The PDK used here is ASAP7 with modified .lib files: the timing, capacitance and power values were changed, while the .lef, .gds and wire RC files are unchanged. All results below are for the modified .lib, and differ from what the original PDK gives.

--- config.mk ---
export PLATFORM = asap7
export DESIGN_NAME = square_wave_gen
export DESIGN_NICKNAME = d
export VERILOG_FILES = /design/src/rtl/square_wave_gen.sv
export SDC_FILE = /design/constraint.sdc
export NUM_CORES = 1
export LEC_CHECK = 0
export ABC_AREA = 1
export BC_NLDM_LIB_FILES = /design/modified/asap7sc7p5t_AO_RVT_FF_nldm_211120.lib /design/modified/asap7sc7p5t_INVBUF_RVT_FF_nldm_220122.lib /design/modified/asap7sc7p5t_OA_RVT_FF_nldm_211120.lib /design/modified/asap7sc7p5t_SIMPLE_RVT_FF_nldm_211120.lib /design/modified/asap7sc7p5t_SEQ_RVT_FF_nldm_220123.lib
export CELL_PAD_IN_SITES_DETAIL_PLACEMENT = 1
export CELL_PAD_IN_SITES_GLOBAL_PLACEMENT = 1
export CORE_ASPECT_RATIO = 0.7
export CORE_UTILIZATION = 45
export CORNER = BC
export DETAILED_ROUTE_END_ITERATION = 8
export DONT_BUFFER_PORTS = 1
export GPL_ROUTABILITY_DRIVEN = 0
export PLACE_DENSITY = 0.86
export SLEW_MARGIN = 20
export SYNTH_ARGS = -nofsm -noshare
export SYNTH_HDL_FRONTEND = slang
export SYNTH_SLANG_ARGS = --single-unit
--- constraint.sdc ---
# times in ps, capacitances in fF
create_clock -name clk -period 185 [get_ports clk]
set_input_delay 9.25 -clock clk [delete_from_list [all_inputs] [get_ports clk]]
set_output_delay 9.25 -clock clk [all_outputs]
set_load 1 [all_outputs]
--- src/rtl/square_wave_gen.sv ---
// Square-wave generator: high for m*DIV cycles, low for n*DIV cycles, repeating
// while en is held. m/n are latched at each period start; en is honoured only at period boundaries.
module square_wave_gen #(
    parameter int W   = 4,
    parameter int DIV = 10
) (
    input  logic         clk,
    input  logic         rst_n,
    input  logic         en,
    input  logic [W-1:0] m,
    input  logic [W-1:0] n,
    output logic         wave,
    output logic         rise,
    output logic         fall,
    output logic         busy
);

    localparam int PW = (DIV > 1) ? $clog2(DIV) : 1;

    typedef enum logic [1:0] {
        IDLE = 2'd0,
        HIGH = 2'd1,
        LOW  = 2'd2
    } state_t;

    state_t         state;
    state_t         state_nx;
    logic [PW-1:0]  pre;
    logic [W-1:0]   unit;
    logic [W-1:0]   m_lat;
    logic [W-1:0]   n_lat;

    logic [W-1:0]   phase_len;
    logic           pre_last;
    logic           phase_done;
    logic           boundary;
    logic           latch;
    logic           wave_d;
    logic           rise_d;
    logic           fall_d;
    logic           busy_d;

    // First state of a new period for a freshly latched m/n pair.
    function automatic state_t start_state(input logic [W-1:0] hm, input logic [W-1:0] hn);
        if (hm != '0)      return HIGH;
        else if (hn != '0) return LOW;
        else               return IDLE;
    endfunction

    // State, counters, latched operands and registered outputs.
    // NOTE: sequential state uses non-blocking assignments so every register samples pre-edge values.
    // NOTE: the latched m/n are ordinary registers (not a memory), so they are reset like the rest.
    always_ff @(posedge clk or negedge rst_n) begin
        if (!rst_n) begin
            state <= IDLE;
            pre   <= '0;
            unit  <= '0;
            m_lat <= '0;
            n_lat <= '0;
            wave  <= 1'b0;
            rise  <= 1'b0;
            fall  <= 1'b0;
            busy  <= 1'b0;
        end else begin
            state <= state_nx;
            if (latch) begin
                m_lat <= m;
                n_lat <= n;
            end
            // Counters clear on every phase entry, so they never need to wrap.
            if (state == IDLE || phase_done) begin
                pre  <= '0;
                unit <= '0;
            end else if (pre_last) begin
                pre  <= '0;
                unit <= unit + W'(1);
            end else begin
                pre  <= pre + PW'(1);
            end
            wave <= wave_d;
            rise <= rise_d;
            fall <= fall_d;
            busy <= busy_d;
        end
    end

    // Next-state logic.
    // NOTE: every signal gets a default first so no path leaves it unassigned (no latch inferred).
    always_comb begin
        phase_len  = (state == HIGH) ? m_lat : n_lat;
        pre_last   = (pre == PW'(DIV - 1));
        phase_done = (state != IDLE) && pre_last && (unit == phase_len - W'(1));
        boundary   = (state == IDLE) ||
                     (phase_done && ((state == LOW) || (n_lat == '0)));
        latch      = boundary && en;
        state_nx   = state;
        if (boundary) begin
            state_nx = en ? start_state(m, n) : IDLE;
        end else if (phase_done) begin
            state_nx = LOW;
        end
    end

    // Output logic: next values of the registered outputs, derived from the next state.
    always_comb begin
        wave_d = (state_nx == HIGH);
        busy_d = (state_nx != IDLE);
        rise_d = wave_d && !wave;
        fall_d = !wave_d && wave;
    end

endmodule

--- asap7_excerpts/config.mk ---
# From asap7/config.mk (excerpt)
# The design's config.mk overrides what is set with ?=.
export DONT_USE_CELLS          = *x1p*_ASAP7* *xp*_ASAP7*
export DONT_USE_CELLS          += SDF* ICG*
export IO_PLACER_H             ?= M4
export IO_PLACER_V             ?= M5
export PLACE_DENSITY ?= 0.60
export MIN_ROUTING_LAYER       ?= M2
export MIN_CLK_ROUTING_LAYER   ?= M4
export MAX_ROUTING_LAYER       ?= M7
--- asap7_excerpts/tech.lef ---
# From asap7/lef/asap7_tech_1x_201209.lef (excerpt)
LAYER M1
  TYPE ROUTING ;
  DIRECTION VERTICAL ;
  PITCH 0.036 ;
  WIDTH 0.018 ;
END M1
LAYER M2
  TYPE ROUTING ;
  DIRECTION HORIZONTAL ;
  WIDTH 0.018 ;
  PITCH 0.045 0.036 ;
END M2
LAYER M3
  TYPE ROUTING ;
  DIRECTION VERTICAL ;
  PITCH 0.036 ;
  WIDTH 0.018 ;
END M3
LAYER M4
  TYPE ROUTING ;
  DIRECTION HORIZONTAL ;
  PITCH 0.048 ;
  WIDTH 0.024 ;
END M4
LAYER M5
  TYPE ROUTING ;
  DIRECTION VERTICAL ;
  PITCH 0.048 ;
  WIDTH 0.024 ;
END M5
LAYER M6
  TYPE ROUTING ;
  DIRECTION HORIZONTAL ;
  PITCH 0.064 ;
  WIDTH 0.032 ;
END M6
LAYER M7
  TYPE ROUTING ;
  DIRECTION VERTICAL ;
  PITCH 0.064 ;
  WIDTH 0.032 ;
  TYPE ROUTING ;
  DIRECTION VERTICAL ;
END M7
# From asap7/lef/asap7sc7p5t_28_R_1x_220121a.lef (excerpt)
SITE asap7sc7p5t
  CLASS CORE ;
  SIZE 0.054 BY 0.270 ;
END asap7sc7p5t
--- asap7_excerpts/setRC.tcl ---
# From asap7/setRC.tcl (excerpt)
# kohm/um and fF/um, for estimates until the routed wires are extracted.
set_layer_rc -layer M2 -resistance 4.62311E-02 -capacitance 1.84542E-01
set_layer_rc -layer M3 -resistance 3.63251E-02 -capacitance 1.53955E-01
set_layer_rc -layer M4 -resistance 2.03083E-02 -capacitance 1.89434E-01
set_layer_rc -layer M5 -resistance 1.93005E-02 -capacitance 1.71593E-01
set_layer_rc -layer M6 -resistance 1.18619E-02 -capacitance 1.76146E-01
set_layer_rc -layer M7 -resistance 1.25311E-02 -capacitance 1.47030E-01
set_wire_rc -signal -resistance 3.23151E-02 -capacitance 1.73323E-01
set_wire_rc -clock -resistance 5.13971E-02 -capacitance 1.44549E-01
--- asap7_excerpts/modified/cells.lib ---
/* modified .lib (not the original values) */
/* Excerpt of the modified library that the flow read. Cells: for some kinds of gate, the type with
   the most instances after synthesis. Some cells of the worst setup path after layout are included.
   Delay tables are given for some arcs of that path, cut to the rows and columns near its slews and
   loads. Further tables are examples, with their first few index points only. All files have the
   units and conditions of the first. Other cells, attributes and tables are omitted. */
/* /design/modified/asap7sc7p5t_AO_RVT_FF_nldm_211120.lib (modified) */
library (asap7sc7p5t_AO_RVT_FF_nldm_211120) {
  delay_model : table_lookup;
  capacitive_load_unit (1,ff);
  leakage_power_unit : "1pW";
  time_unit : "1ps";
  voltage_unit : "1V";
  input_threshold_pct_fall : 50;
  input_threshold_pct_rise : 50;
  nom_voltage : 0.77;
  output_threshold_pct_fall : 50;
  output_threshold_pct_rise : 50;
  slew_lower_threshold_pct_fall : 10;
  slew_lower_threshold_pct_rise : 10;
  slew_upper_threshold_pct_fall : 90;
  slew_upper_threshold_pct_rise : 90;
  lu_table_template (delay_template_7x7_x1) {
    variable_1 : input_net_transition;
    variable_2 : total_output_net_capacitance;
  }
  cell (AOI21x1_ASAP7_75t_R) {
    area : 0.11664;
    leakage_power () {
      value : 141.387;
    }
    pin (Y) {
      direction : output;
      function : "(!A1 * !B) + (!A2 * !B)";
      timing () {
        related_pin : "A2";
        timing_sense : negative_unate;
        timing_type : combinational;
        cell_rise (delay_template_7x7_x1) {
          index_1 ("5, 10, 20");
          index_2 ("0.72, 1.44, 2.88");
          values ( \
            "5.985, 7.45597, 10.3799", \
            "6.93261, 8.42361, 11.345", \
            "8.36176, 10.0844, 13.2427" \
          );
        }
      }
    }
    pin (A1) {
      direction : input;
      capacitance : 1.28938;
    }
    pin (A2) {
      direction : input;
      capacitance : 1.13336;
    }
    pin (B) {
      direction : input;
      capacitance : 1.29128;
    }
  }
}
/* /design/modified/asap7sc7p5t_INVBUF_RVT_FF_nldm_220122.lib (modified) */
library (asap7sc7p5t_INVBUF_RVT_FF_nldm_211120) {
  lu_table_template (delay_template_7x7_x1) {
    variable_1 : input_net_transition;
    variable_2 : total_output_net_capacitance;
  }
  cell (BUFx12f_ASAP7_75t_R) {
    area : 0.26244;
    leakage_power () {
      value : 829.757;
    }
    pin (Y) {
      direction : output;
      function : "A";
    }
    pin (A) {
      direction : input;
      capacitance : 2.49768;
    }
  }
  cell (BUFx6f_ASAP7_75t_R) {
    area : 0.1458;
    pin (Y) {
      direction : output;
      function : "A";
      timing () {
        related_pin : "A";
        timing_sense : positive_unate;
        timing_type : combinational;
        cell_fall (delay_template_7x7_x1) {
          index_1 ("20, 40");
          index_2 ("5.76, 11.52");
          values ( \
            "15.0103, 17.2599", \
            "18.7497, 21.1036" \
          );
        }
      }
    }
    pin (A) {
      direction : input;
      capacitance : 1.27983;
    }
  }
  cell (INVx1_ASAP7_75t_R) {
    area : 0.04374;
    leakage_power () {
      value : 45.6627;
    }
    pin (Y) {
      direction : output;
      function : "!A";
      timing () {
        related_pin : "A";
        timing_sense : negative_unate;
        timing_type : combinational;
        cell_fall (delay_template_7x7_x1) {
          index_1 ("10, 20");
          index_2 ("0.72, 1.44, 2.88");
          values ( \
            "4.49193, 6.0319, 8.64097", \
            "5.65546, 7.72175, 10.9128" \
          );
        }
      }
    }
    pin (A) {
      direction : input;
      capacitance : 0.690553;
    }
  }
}
/* /design/modified/asap7sc7p5t_OA_RVT_FF_nldm_211120.lib (modified) */
library (asap7sc7p5t_OA_RVT_FF_nldm_211120) {
  lu_table_template (delay_template_7x7_x1) {
    variable_1 : input_net_transition;
    variable_2 : total_output_net_capacitance;
  }
  power_lut_template (power_template_7x7_x1) {
    variable_1 : input_transition_time;
    variable_2 : total_output_net_capacitance;
  }
  cell (OAI21x1_ASAP7_75t_R) {
    area : 0.11664;
    leakage_power () {
      value : 142.856;
    }
    pin (Y) {
      direction : output;
      function : "(!A1 * !A2) + (!B)";
      timing () {
        related_pin : "A2";
        timing_sense : negative_unate;
        timing_type : combinational;
        cell_fall (delay_template_7x7_x1) {
          index_1 ("5, 10");
          index_2 ("2.88, 5.76");
          values ( \
            "7.69106, 11.8924", \
            "8.43055, 12.6503" \
          );
        }
      }
      internal_power () {
        related_pin : "B";
        when : "(!A1 * A2)";
        rise_power (power_template_7x7_x1) {
          index_1 ("5, 10, 20");
          index_2 ("0.72, 1.44, 2.88");
          values ( \
            "0.390048, 0.39759, 0.40808", \
            "0.381012, 0.385563, 0.395179", \
            "0.38112, 0.384574, 0.388172" \
          );
        }
      }
    }
    pin (A1) {
      direction : input;
      capacitance : 1.01615;
    }
    pin (A2) {
      direction : input;
      capacitance : 0.884714;
    }
    pin (B) {
      direction : input;
      capacitance : 1.13069;
    }
  }
}
/* /design/modified/asap7sc7p5t_SIMPLE_RVT_FF_nldm_211120.lib (modified) */
library (asap7sc7p5t_SIMPLE_RVT_FF_nldm_250407) {
  lu_table_template (delay_template_7x7) {
    variable_1 : input_net_transition;
    variable_2 : total_output_net_capacitance;
  }
  power_lut_template (power_template_7x7) {
    variable_1 : input_transition_time;
    variable_2 : total_output_net_capacitance;
  }
  cell (AND3x1_ASAP7_75t_R) {
    area : 0.08748;
    cell_leakage_power : 123.161;
    leakage_power () {
      value : 123.161;
    }
    pin (Y) {
      direction : output;
      function : "(A * B * C)";
      timing () {
        related_pin : "A";
        timing_sense : positive_unate;
        timing_type : combinational;
        cell_rise (delay_template_7x7) {
          index_1 ("5, 10, 20");
          index_2 ("0.72, 1.44");
          values ( \
            "13.6292, 15.8443", \
            "14.7158, 16.9186", \
            "16.8696, 19.0839" \
          );
        }
      }
    }
    pin (A) {
      direction : input;
      capacitance : 0.58799;
    }
    pin (B) {
      direction : input;
      capacitance : 0.551202;
    }
    pin (C) {
      direction : input;
      capacitance : 0.580875;
    }
  }
  cell (NAND2x1_ASAP7_75t_R) {
    area : 0.08748;
    cell_leakage_power : 132.171;
    leakage_power () {
      value : 132.171;
    }
    pin (Y) {
      direction : output;
      function : "(!A) + (!B)";
      internal_power () {
        related_pin : "B";
        rise_power (power_template_7x7) {
          index_1 ("5, 10, 20");
          index_2 ("0.72, 1.44, 2.88");
          values ( \
            "0.196834, 0.215203, 0.232011", \
            "0.179524, 0.195461, 0.213999", \
            "0.173405, 0.182939, 0.19573" \
          );
        }
      }
    }
    pin (A) {
      direction : input;
      capacitance : 1.17609;
    }
    pin (B) {
      direction : input;
      capacitance : 1.1778;
    }
  }
  cell (NAND3x1_ASAP7_75t_R) {
    area : 0.16038;
    pin (Y) {
      direction : output;
      function : "(!A) + (!B) + (!C)";
      timing () {
        related_pin : "A";
        timing_sense : negative_unate;
        timing_type : combinational;
        cell_fall (delay_template_7x7) {
          index_1 ("5, 10, 20");
          index_2 ("2.88, 5.76");
          values ( \
            "6.25797, 9.91174", \
            "7.16154, 10.8326", \
            "8.83194, 12.6934" \
          );
        }
      }
    }
    pin (A) {
      direction : input;
      capacitance : 1.54854;
    }
    pin (B) {
      direction : input;
      capacitance : 1.50634;
    }
    pin (C) {
      direction : input;
      capacitance : 1.45342;
    }
  }
  cell (NOR2x1_ASAP7_75t_R) {
    area : 0.08748;
    cell_leakage_power : 42.6618;
    leakage_power () {
      value : 42.6618;
    }
    pin (Y) {
      direction : output;
      function : "(!A * !B)";
      timing () {
        related_pin : "B";
        timing_sense : negative_unate;
        timing_type : combinational;
        cell_fall (delay_template_7x7) {
          index_1 ("10, 20");
          index_2 ("0.72, 1.44, 2.88");
          values ( \
            "7.66124, 9.79811, 13.5855", \
            "9.51511, 12.3406, 16.8591" \
          );
        }
      }
    }
    pin (A) {
      direction : input;
      capacitance : 0.904235;
    }
    pin (B) {
      direction : input;
      capacitance : 0.916478;
    }
  }
  cell (OR4x1_ASAP7_75t_R) {
    area : 0.10206;
    cell_leakage_power : 77.8507;
    leakage_power () {
      value : 77.8507;
    }
    pin (Y) {
      direction : output;
      function : "(A) + (B) + (C) + (D)";
      timing () {
        related_pin : "A";
        timing_sense : positive_unate;
        timing_type : combinational;
        cell_rise (delay_template_7x7) {
          index_1 ("5, 10");
          index_2 ("0.72, 1.44");
          values ( \
            "11.2774, 13.6059", \
            "12.8887, 15.22" \
          );
        }
      }
    }
    pin (A) {
      direction : input;
      capacitance : 0.643791;
    }
    pin (B) {
      direction : input;
      capacitance : 0.601372;
    }
    pin (C) {
      direction : input;
      capacitance : 0.600087;
    }
    pin (D) {
      direction : input;
      capacitance : 0.617834;
    }
  }
  cell (TIEHIx1_ASAP7_75t_R) {
    area : 0.04374;
    cell_leakage_power : 1.08971;
    leakage_power () {
      value : 1.08971;
    }
    pin (H) {
      direction : output;
      function : "1";
    }
  }
  cell (XOR2x2_ASAP7_75t_R) {
    area : 0.16038;
    cell_leakage_power : 239.734;
    leakage_power () {
      value : 239.734;
    }
    pin (Y) {
      direction : output;
      function : "(A * !B) + (!A * B)";
      timing () {
        related_pin : "A";
        timing_sense : non_unate;
        timing_type : combinational;
        cell_rise (delay_template_7x7) {
          index_1 ("5, 10, 20");
          index_2 ("1.44, 2.88");
          values ( \
            "21.3585, 23.7489", \
            "22.7152, 25.1094", \
            "25.0748, 27.471" \
          );
        }
      }
    }
    pin (A) {
      direction : input;
      capacitance : 0.846452;
    }
    pin (B) {
      direction : input;
      capacitance : 0.919479;
    }
  }
}
/* /design/modified/asap7sc7p5t_SEQ_RVT_FF_nldm_220123.lib (modified) */
library (asap7sc7p5t_SEQ_RVT_FF_nldm_220123) {
  lu_table_template (delay_template_7x7) {
    variable_1 : input_net_transition;
    variable_2 : total_output_net_capacitance;
  }
  power_lut_template (passive_power_template_7x1) {
    variable_1 : input_transition_time;
  }
  cell (DFFASRHQNx1_ASAP7_75t_R) {
    area : 0.37908;
    leakage_power () {
      value : 190.671;
    }
    pin (QN) {
      direction : output;
      function : "IQN";
      timing () {
        related_pin : "CLK";
        timing_sense : non_unate;
        timing_type : rising_edge;
        cell_fall (delay_template_7x7) {
          index_1 ("20, 40");
          index_2 ("1.44, 2.88, 5.76");
          values ( \
            "45.2216, 51.6101, 61.3373", \
            "49.4099, 55.7891, 65.5242" \
          );
        }
      }
    }
    pin (CLK) {
      direction : input;
      capacitance : 0.357238;
      internal_power () {
        when : "(!D * !RESETN * !SETN * !QN)";
        rise_power (passive_power_template_7x1) {
          index_1 ("5, 10, 20");
          values ( \
            "0.317775, 0.313177, 0.308723" \
          );
        }
      }
    }
    pin (D) {
      direction : input;
      capacitance : 0.442635;
    }
    pin (RESETN) {
      direction : input;
      capacitance : 0.570065;
    }
    pin (SETN) {
      direction : input;
      capacitance : 0.826767;
    }
    ff (IQN,IQNN) {
      clear : "!SETN";
      clocked_on : "CLK";
      next_state : "!D";
      preset : "!RESETN";
    }
  }
}
Results with the modified .lib:
After elaboration in Yosys (flattened, before gate mapping)
Cells that the tools add are included.

Word-level logic and storage cells: 45. Output and inout bits: 4. Bits of input ports: 11. Bits in registers: 22.

Multiplexer cells: 10. Eq/ne operators: 5. $add $sub $neg: 3. Reductions and logical operators: 18.

Operators by type and width (number): $mux 4 (5); $mux 2 (5); $add 4x1->4 const B (2); $reduce_bool 4->1 (2); $logic_and 1x1->1 (6); $reduce_bool 2->1 (3); $eq 2x1->1 const B (2); $eq 4x4->1 (1); $eq 4x4->1 const B (1); $logic_not 4->1 (1); $sub 4x1->4 const B (1); $logic_or 1x1->1 (3); $eq 2x2->1 const B (1); $logic_not 1->1 (2); $logic_not 2->1 (1).

Logic depth before layout (Yosys ltp)
Word-level depth: 11. Depth in mapped cells: 17. Gate-level depth less buffers: 15.

Least setup slack after synthesis
OpenSTA, ideal clock, no wires.

Path type: register to register. Start: register state[1]. End: register n_lat[3]. Setup slack: -3.4 ps. Stages on the path, launching flop included: 18. Path buffers: 2. Clock period less this slack: 188.4 ps. Arrival: 173.6 ps. Data required time: 170.2 ps. Library setup time: 14.8 ps. Cells stage by stage: DFFASRHQNx1 BUFx12f INVx4 OAI21x1 NAND2x2 INVx3 OAI21x1 NAND2x2 NAND2x2 NAND2x2 INVx2 OAI21x1 NAND2x2 INVx3 NAND2x2 BUFx12f NAND2x2 OAI21x1.

Longest elaborated chain between the ends: 8. Elaborated cells on any way between the ends: 13. Those cells by class: 1 x add/sub; 3 x eq/ne; 1 x mux; 8 x reduce/logical.

Ends and longest elaborated chain: start: declaration (RTL line 26) `state_t state;`; start signal: assignment (RTL line 65) `state <= state_nx;`; $eq 2x1->1 (RTL line 90) `phase_len = (state == HIGH) ? m_lat : n_lat;`; $mux 4 (RTL line 90); $sub 4x1->4 (RTL line 92) `phase_done = (state != IDLE) && pre_last && (unit == phase_len - W'(1));`; $eq 4x4->1 (RTL line 92); $logic_and 1x1->1 (RTL line 92); $logic_and 1x1->1 (RTL line 94) `(phase_done && ((state == LOW) || (n_lat == '0)));`; $logic_or 1x1->1 * (RTL line 93) `boundary = (state == IDLE) ||`; $logic_and 1x1->1 * (RTL line 95) `latch = boundary && en;`; end signal: assignment (RTL line 68) `n_lat <= n;`; end: declaration (RTL line 31) `logic [W-1:0] n_lat;`.

Mark *: on every way between the ends. The rest lies on a longest branch, timed or not. A chain may end at the register's enable or synchronous reset.

Final worst setup path
Start: register state[0]. End: register n_lat[1].

Same word-level chain as after synthesis.

Use of the excerpt's cells after synthesis
Cells by type: INVx1 (number 48, total area 2.100 um^2); NAND2x1 (number 30, total area 2.624 um^2); DFFASRHQNx1 (number 22, total area 8.340 um^2); OAI21x1 (number 22, total area 2.566 um^2); NAND3x1 (number 14, total area 2.245 um^2); AOI21x1 (number 7, total area 0.816 um^2); OR4x1 (number 3, total area 0.306 um^2); NOR2x1 (number 3, total area 0.262 um^2); BUFx12f (number 2, total area 0.525 um^2); AND3x1 (number 2, total area 0.175 um^2); XOR2x2 (number 1, total area 0.160 um^2); BUFx6f (number 1, total area 0.146 um^2); TIEHIx1 (number 1, total area 0.044 um^2); other types (10) (number 20, total area 2.231 um^2); total (number 176, total area 22.541 um^2).

Slew, load and delay along the final worst setup path
With extracted wires. A load is pins plus wire; the timer also models wire resistance, so a delay can differ from the table's value at that load.

Path type: register to register. Clock arrival at the launching flip-flop: 29.8 ps.

Arcs: DFFASRHQNx1 (pins CLK -> QN, edges rise -> fall, wire delay to the input 0.0 ps, input slew 22.8 ps, fanout 1, output load 1.57 fF, arc delay 46.3 ps); BUFx6f (pins A -> Y, edges fall -> fall, wire delay to the input 0.2 ps, input slew 20.1 ps, fanout 6, output load 10.83 fF, arc delay 16.3 ps); INVx8 (pins A -> Y, edges fall -> rise, wire delay to the input 1.0 ps, input slew 12.2 ps, fanout 7, output load 10.54 fF, arc delay 6.3 ps); NAND3x1 (pins A -> Y, edges rise -> fall, wire delay to the input 1.2 ps, input slew 10.4 ps, fanout 2, output load 3.84 fF, arc delay 8.3 ps); AOI21x1 (pins A2 -> Y, edges fall -> rise, wire delay to the input 0.4 ps, input slew 15.6 ps, fanout 1, output load 1.10 fF, arc delay 8.6 ps); NOR2x1 (pins B -> Y, edges rise -> fall, wire delay to the input 0.1 ps, input slew 11.5 ps, fanout 1, output load 1.43 fF, arc delay 10.1 ps); NAND3x1 (pins C -> Y, edges fall -> rise, wire delay to the input 0.1 ps, input slew 12.8 ps, fanout 1, output load 0.98 fF, arc delay 9.1 ps); INVx1 (pins A -> Y, edges rise -> fall, wire delay to the input 0.1 ps, input slew 10.5 ps, fanout 2, output load 2.61 fF, arc delay 8.1 ps); NAND2x1 (pins A -> Y, edges fall -> rise, wire delay to the input 0.3 ps, input slew 11.9 ps, fanout 1, output load 1.32 fF, arc delay 7.4 ps); OAI21x1 (pins A2 -> Y, edges rise -> fall, wire delay to the input 0.2 ps, input slew 8.9 ps, fanout 2, output load 3.63 fF, arc delay 9.2 ps); NAND2x2 (pins B -> Y, edges fall -> rise, wire delay to the input 0.4 ps, input slew 15.4 ps, fanout 3, output load 4.47 fF, arc delay 8.8 ps); INVx3 (pins A -> Y, edges rise -> fall, wire delay to the input 0.4 ps, input slew 12.2 ps, fanout 2, output load 4.14 fF, arc delay 6.0 ps); NAND2x2 (pins A -> Y, edges fall -> rise, wire delay to the input 0.4 ps, input slew 8.0 ps, fanout 8, output load 13.47 fF, arc delay 14.8 ps); NAND2x1 (pins A -> Y, edges rise -> fall, wire delay to the input 2.6 ps, input slew 31.9 ps, fanout 1, output load 1.52 fF, arc delay 6.9 ps); OAI21x1 (pins B -> Y, edges fall -> rise, wire delay to the input 0.3 ps, input slew 8.4 ps, fanout 1, output load 0.69 fF, arc delay 3.9 ps).

Arrival: 207.3 ps. Data required time: 200.4 ps. Setup slack: -6.9 ps.

Results with the modified .lib:
==> impl_summary.md <==
Run status
The flow ran to the end, but the final reports show violations. The checks that failed: negative setup slack.

Setup path
The startpoint class of the critical path is a flop. The reg-to-reg startpoint is state[0]. The endpoint identified for the worst register-to-register timing path is n_lat[1]. The timing startpoint of the critical path is state[0]. The logic depth of the worst register-to-register path is 14. The worst endpoint required time is 200 ps. The arrival time at the worst endpoint is 207 ps.

The top fanout value on the critical path is 8. The setup check on the worst reg-to-reg path leaves a slack of -7 ps. The worst setup path is of the flop to flop kind. The endpoint type of the worst setup path is a flop.

Synth
The library cell with the highest instance count after synthesis is INVx1_ASAP7_75t_R. The flip-flop and latch count after synthesis is 22. The portion of synthesized cell area occupied by the leading cell type is 37.0%. Of all cell types, the one taking the most synthesized area is DFFASRHQNx1_ASAP7_75t_R. Dividing the synthesized area by the synthesized cell count gives 0.128 um2. For this run, the number of Yosys warnings is 1.

Yosys attributes the largest share of cell area to DFFASRHQNx1_ASAP7_75t_R (37%), NAND2x1_ASAP7_75t_R (12%), OAI21x1_ASAP7_75t_R (11%). The number of different library cells used by synthesis comes to 23. The share of synthesized registers carrying an async set or reset is 100%. In the synthesized netlist the dominant register cell turns out to be DFFASRHQNx1_ASAP7_75t_R. Sorting the synthesized cells by how often they occur yields INVx1_ASAP7_75t_R (48), NAND2x1_ASAP7_75t_R (30), DFFASRHQNx1_ASAP7_75t_R (22), OAI21x1_ASAP7_75t_R (22), NAND3x1_ASAP7_75t_R (14). The area of the mapped netlist is 22.5 um2. For this run, the register share of the synthesized area comes to 37.0%.

The number of standard cells after synthesis is 176.

Drt
The remaining antenna violation count after routing is 0. In the detailed route, the total length drawn on M4 is 31 um. After detailed routing, the wire length on M2 is 204 um. In the routed design, unresolved DRC markers number 0.

The routed design has 547 um of wire. The routed layout has 1,668 vias. The first detailed-routing pass ran for 4 iterations. After detailed routing, the average wire length per cell comes to 1.87 um. Wire segments on M3 add up to 292 um in the final route. The via density per instance is 5.71. The detailed router's first-iteration violation count is 16.

Finish
Once layout is complete, the utilization of the core stands at 60.2%. The area growth from synthesis to layout is 27.5%. After the flow finishes, the layout carries non-filler instances totaling 292. The count of inserted antenna diode cells is 0. The layout net count is 262. The proportion of layout cells with a drive suffix above 1 is 29.6%. The final-layout fill cell count is 385. The multi-input combinational cell area is 11.2 um2. Registers take 8.34 um2.

Timing
The maximum operating frequency is 5210 MHz. Setup repair after global routing could not meet its margin everywhere. The count of final max-slew check failures is 0.

The worst pin sits at a relative slew slack of 85.3%. The transition at the pin with the smallest max-transition slack is 47.1 ps. After layout, the worst path uses 104% of the clock period.

The number of hold violations in the final report is 0. The final period demand of the worst path is 192 ps. The clock skew after layout is 3.89 ps. In the post-route analysis, the smallest setup slack over all paths is -6.88 ps. Setup violations remaining at the end of the flow were counted as 15.

Power
The switching power summed over all nets is 0.0635 mW. Per report_power, the combinational group accounts for 11.5% of the total. The design draws 0.197 mW. The relative contribution of sequential cells to total power is 54.2%. The peak supply drop is 0.00248 V. The internal portion of the total power is 0.133 mW.

In this run switching power makes up 32.3% of total power. The power per cell area is 6850 mW/mm2. In this run the static leakage power is 28.0 nW.

The part of the power in the clock network is 34.3%.

GRT
The via count of the first global-routing pass is 1,794. The M4 usage in global routing is 1.90%. The overflow left after global routing is 0. M3 is the most crowded layer. Global routing consumed, over all layers together, 8.81% of the routing resources. The global-route track usage on M3 is 20.4%. The first global-routing pass estimated 894 um of wire. The M2 track utilization from global routing is 17.9%. The largest net degree at the start of global routing is 23.

Floorplanning
The number of ports placed on the die boundary is 15. The width of the chip is 10.5 um. The die area is 82.8 um2. The area of the core is 47.8 um2. The initial utilization of the core area, before any placement, comes to 47.2%.

In this run the core area contains 21 standard-cell rows. The die height is 7.92 um.

Clock tree
The clock tree buffer depth is 2. The number of buffers created by CTS is 3. The TritonCTS clock tree is built.

The clock root buffer master is BUFx2_ASAP7_75t_R. The source-to-sink clock delay at the later pin of the worst-skew pair is 30 ps. The clock-pin slew on the worst setup and hold paths is 23 ps. The clock drives 22 sinks. CTS built an H-tree with a depth of 1.

Placed design
The count of buffers inserted at the top-level ports is 0. Timing analysis after detailed placement gives a worst setup slack of -2.18 ps. After detailed placement, the design holds a cell count of 254. The post-detailed-placement half-perimeter wirelength is 320 um.

Min path
The worst hold path terminates at n_lat[2]. The number of instances on the worst hold path is 5. The startpoint identified for the worst hold timing path is n[2].

The kind of path behind the tightest hold check is primary input to flop.

Job
Across the run, the number of max-cap violations was 0.
## sequential cells by signal, indices dropped and copies added (netlist names)
signal,count
rise,1
state,2
wave,1
fall,1
busy,1
unit,4
pre,4
m_lat,4
n_lat,4
## layer usage
metal  up-vias  part of all wire, %
M1         652                    -
M2         930                   37
M3          69                   53
M4          17                  5.7
M5           0                  3.3
M6           0                    0
M7           -                    0
## power by group through the flow
stage                     clock network [mW]  registers, mW  logic, mW
after floorplan                            0          0.110    0.00587
after global placement                     0          0.110    0.00618
after detailed placement                   0          0.110    0.00621
after CTS                             0.0670          0.107     0.0208
after global routing                  0.0728          0.107     0.0238
final                                 0.0675          0.107     0.0225
## cell usage in the layout (no fill, tap or decap)
master and instances:
INVx1_ASAP7_75t_R 47, BUFx2_ASAP7_75t_R 34, NAND2x1_ASAP7_75t_R 31, OAI21x1_ASAP7_75t_R 22
DFFASRHQNx1_ASAP7_75t_R 22, TIEHIx1_ASAP7_75t_R 22, BUFx3_ASAP7_75t_R 17, NAND3x1_ASAP7_75t_R 13
NAND2x2_ASAP7_75t_R 8, AOI21x1_ASAP7_75t_R 7, OR4x1_ASAP7_75t_R 3, INVx3_ASAP7_75t_R 3
NOR2x1_ASAP7_75t_R 3, AO21x1_ASAP7_75t_R 3, BUFx6f_ASAP7_75t_R 3, INVx2_ASAP7_75t_R 2
AND3x1_ASAP7_75t_R 2, INVx8_ASAP7_75t_R 1, INVx5_ASAP7_75t_R 1, OA21x2_ASAP7_75t_R 1
NAND3x2_ASAP7_75t_R 1, OR2x2_ASAP7_75t_R 1, XOR2x2_ASAP7_75t_R 1, AND2x2_ASAP7_75t_R 1
OR3x1_ASAP7_75t_R 1
## stage by stage
step	setup TNS [ps]	cell area [um2]	hold slack, ps
6_report	-57.2	28.7	1.65
5_1_grt	-165	28.7	1.79
4_1_cts	0	28.4	1.19
3_5_place_dp	-11.8	25.7	-7.50
3_3_place_gp	0	25.7	-7.50
2_1_floorplan	-3.68	23.4	-7.82
## how the worst max path moves through the flow
stage,end,slack [ps],cells after the start
3_3_place_gp,m_lat[1],0.3,15
2_1_floorplan,n_lat[3],-2,16
5_1_grt,m_lat[1],-13,14
3_5_place_dp,m_lat[1],-2,16
4_1_cts,pre[2],1,15
6_report,n_lat[1],-7,14
## layout make-up
class,count,area share (%)
Clock buffer,3,0.761
Timing Repair Buffer,51,14.6
Multi-Input combinational cell,98,38.9
Inverter,53,8.98
Sequential cell,22,29.0
Clock inverter,1,0.203
Tie cell,22,3.35
Tap cell,42,4.26
## worst max-delay path, cell delays in order, from the launching register on
cell	delay, ps
DFFASRHQNx1_ASAP7_75t_R	46
BUFx6f_ASAP7_75t_R	16
INVx8_ASAP7_75t_R	6
NAND3x1_ASAP7_75t_R	8
AOI21x1_ASAP7_75t_R	9
NOR2x1_ASAP7_75t_R	10
NAND3x1_ASAP7_75t_R	9
INVx1_ASAP7_75t_R	8
NAND2x1_ASAP7_75t_R	7
OAI21x1_ASAP7_75t_R	9
NAND2x2_ASAP7_75t_R	9
INVx3_ASAP7_75t_R	6
NAND2x2_ASAP7_75t_R	15
NAND2x1_ASAP7_75t_R	7
OAI21x1_ASAP7_75t_R	4
## timing repair
item | in CTS | in global routing
pin swaps | 1 | 11
endpoints found under the setup margin | 12 | 18
setup buffers | 1 | 2
hold buffers | 31 | 0
gates resized for setup | 1 | 4
gates cloned | 1 | 0
endpoints found under the hold margin | 36 | 0
## cells by family (layout without fill, tap and decap cells)
| group | count (synthesis) | count (layout) | share of synthesized area, % |
|---|---|---|---|
| AND/OR/NAND/NOR | 63 | 64 | 31.2 |
| buffers and inverters | 56 | 108 | 14.2 |
| AO/OA/AOI/OAI | 33 | 33 | 16.6 |
| flip-flops | 22 | 22 | 37.0 |
| other | 1 | 22 | 0.194 |
| XOR/XNOR | 1 | 1 | 0.712 |
No activity file was read; power rests on OpenSTA's default activity.
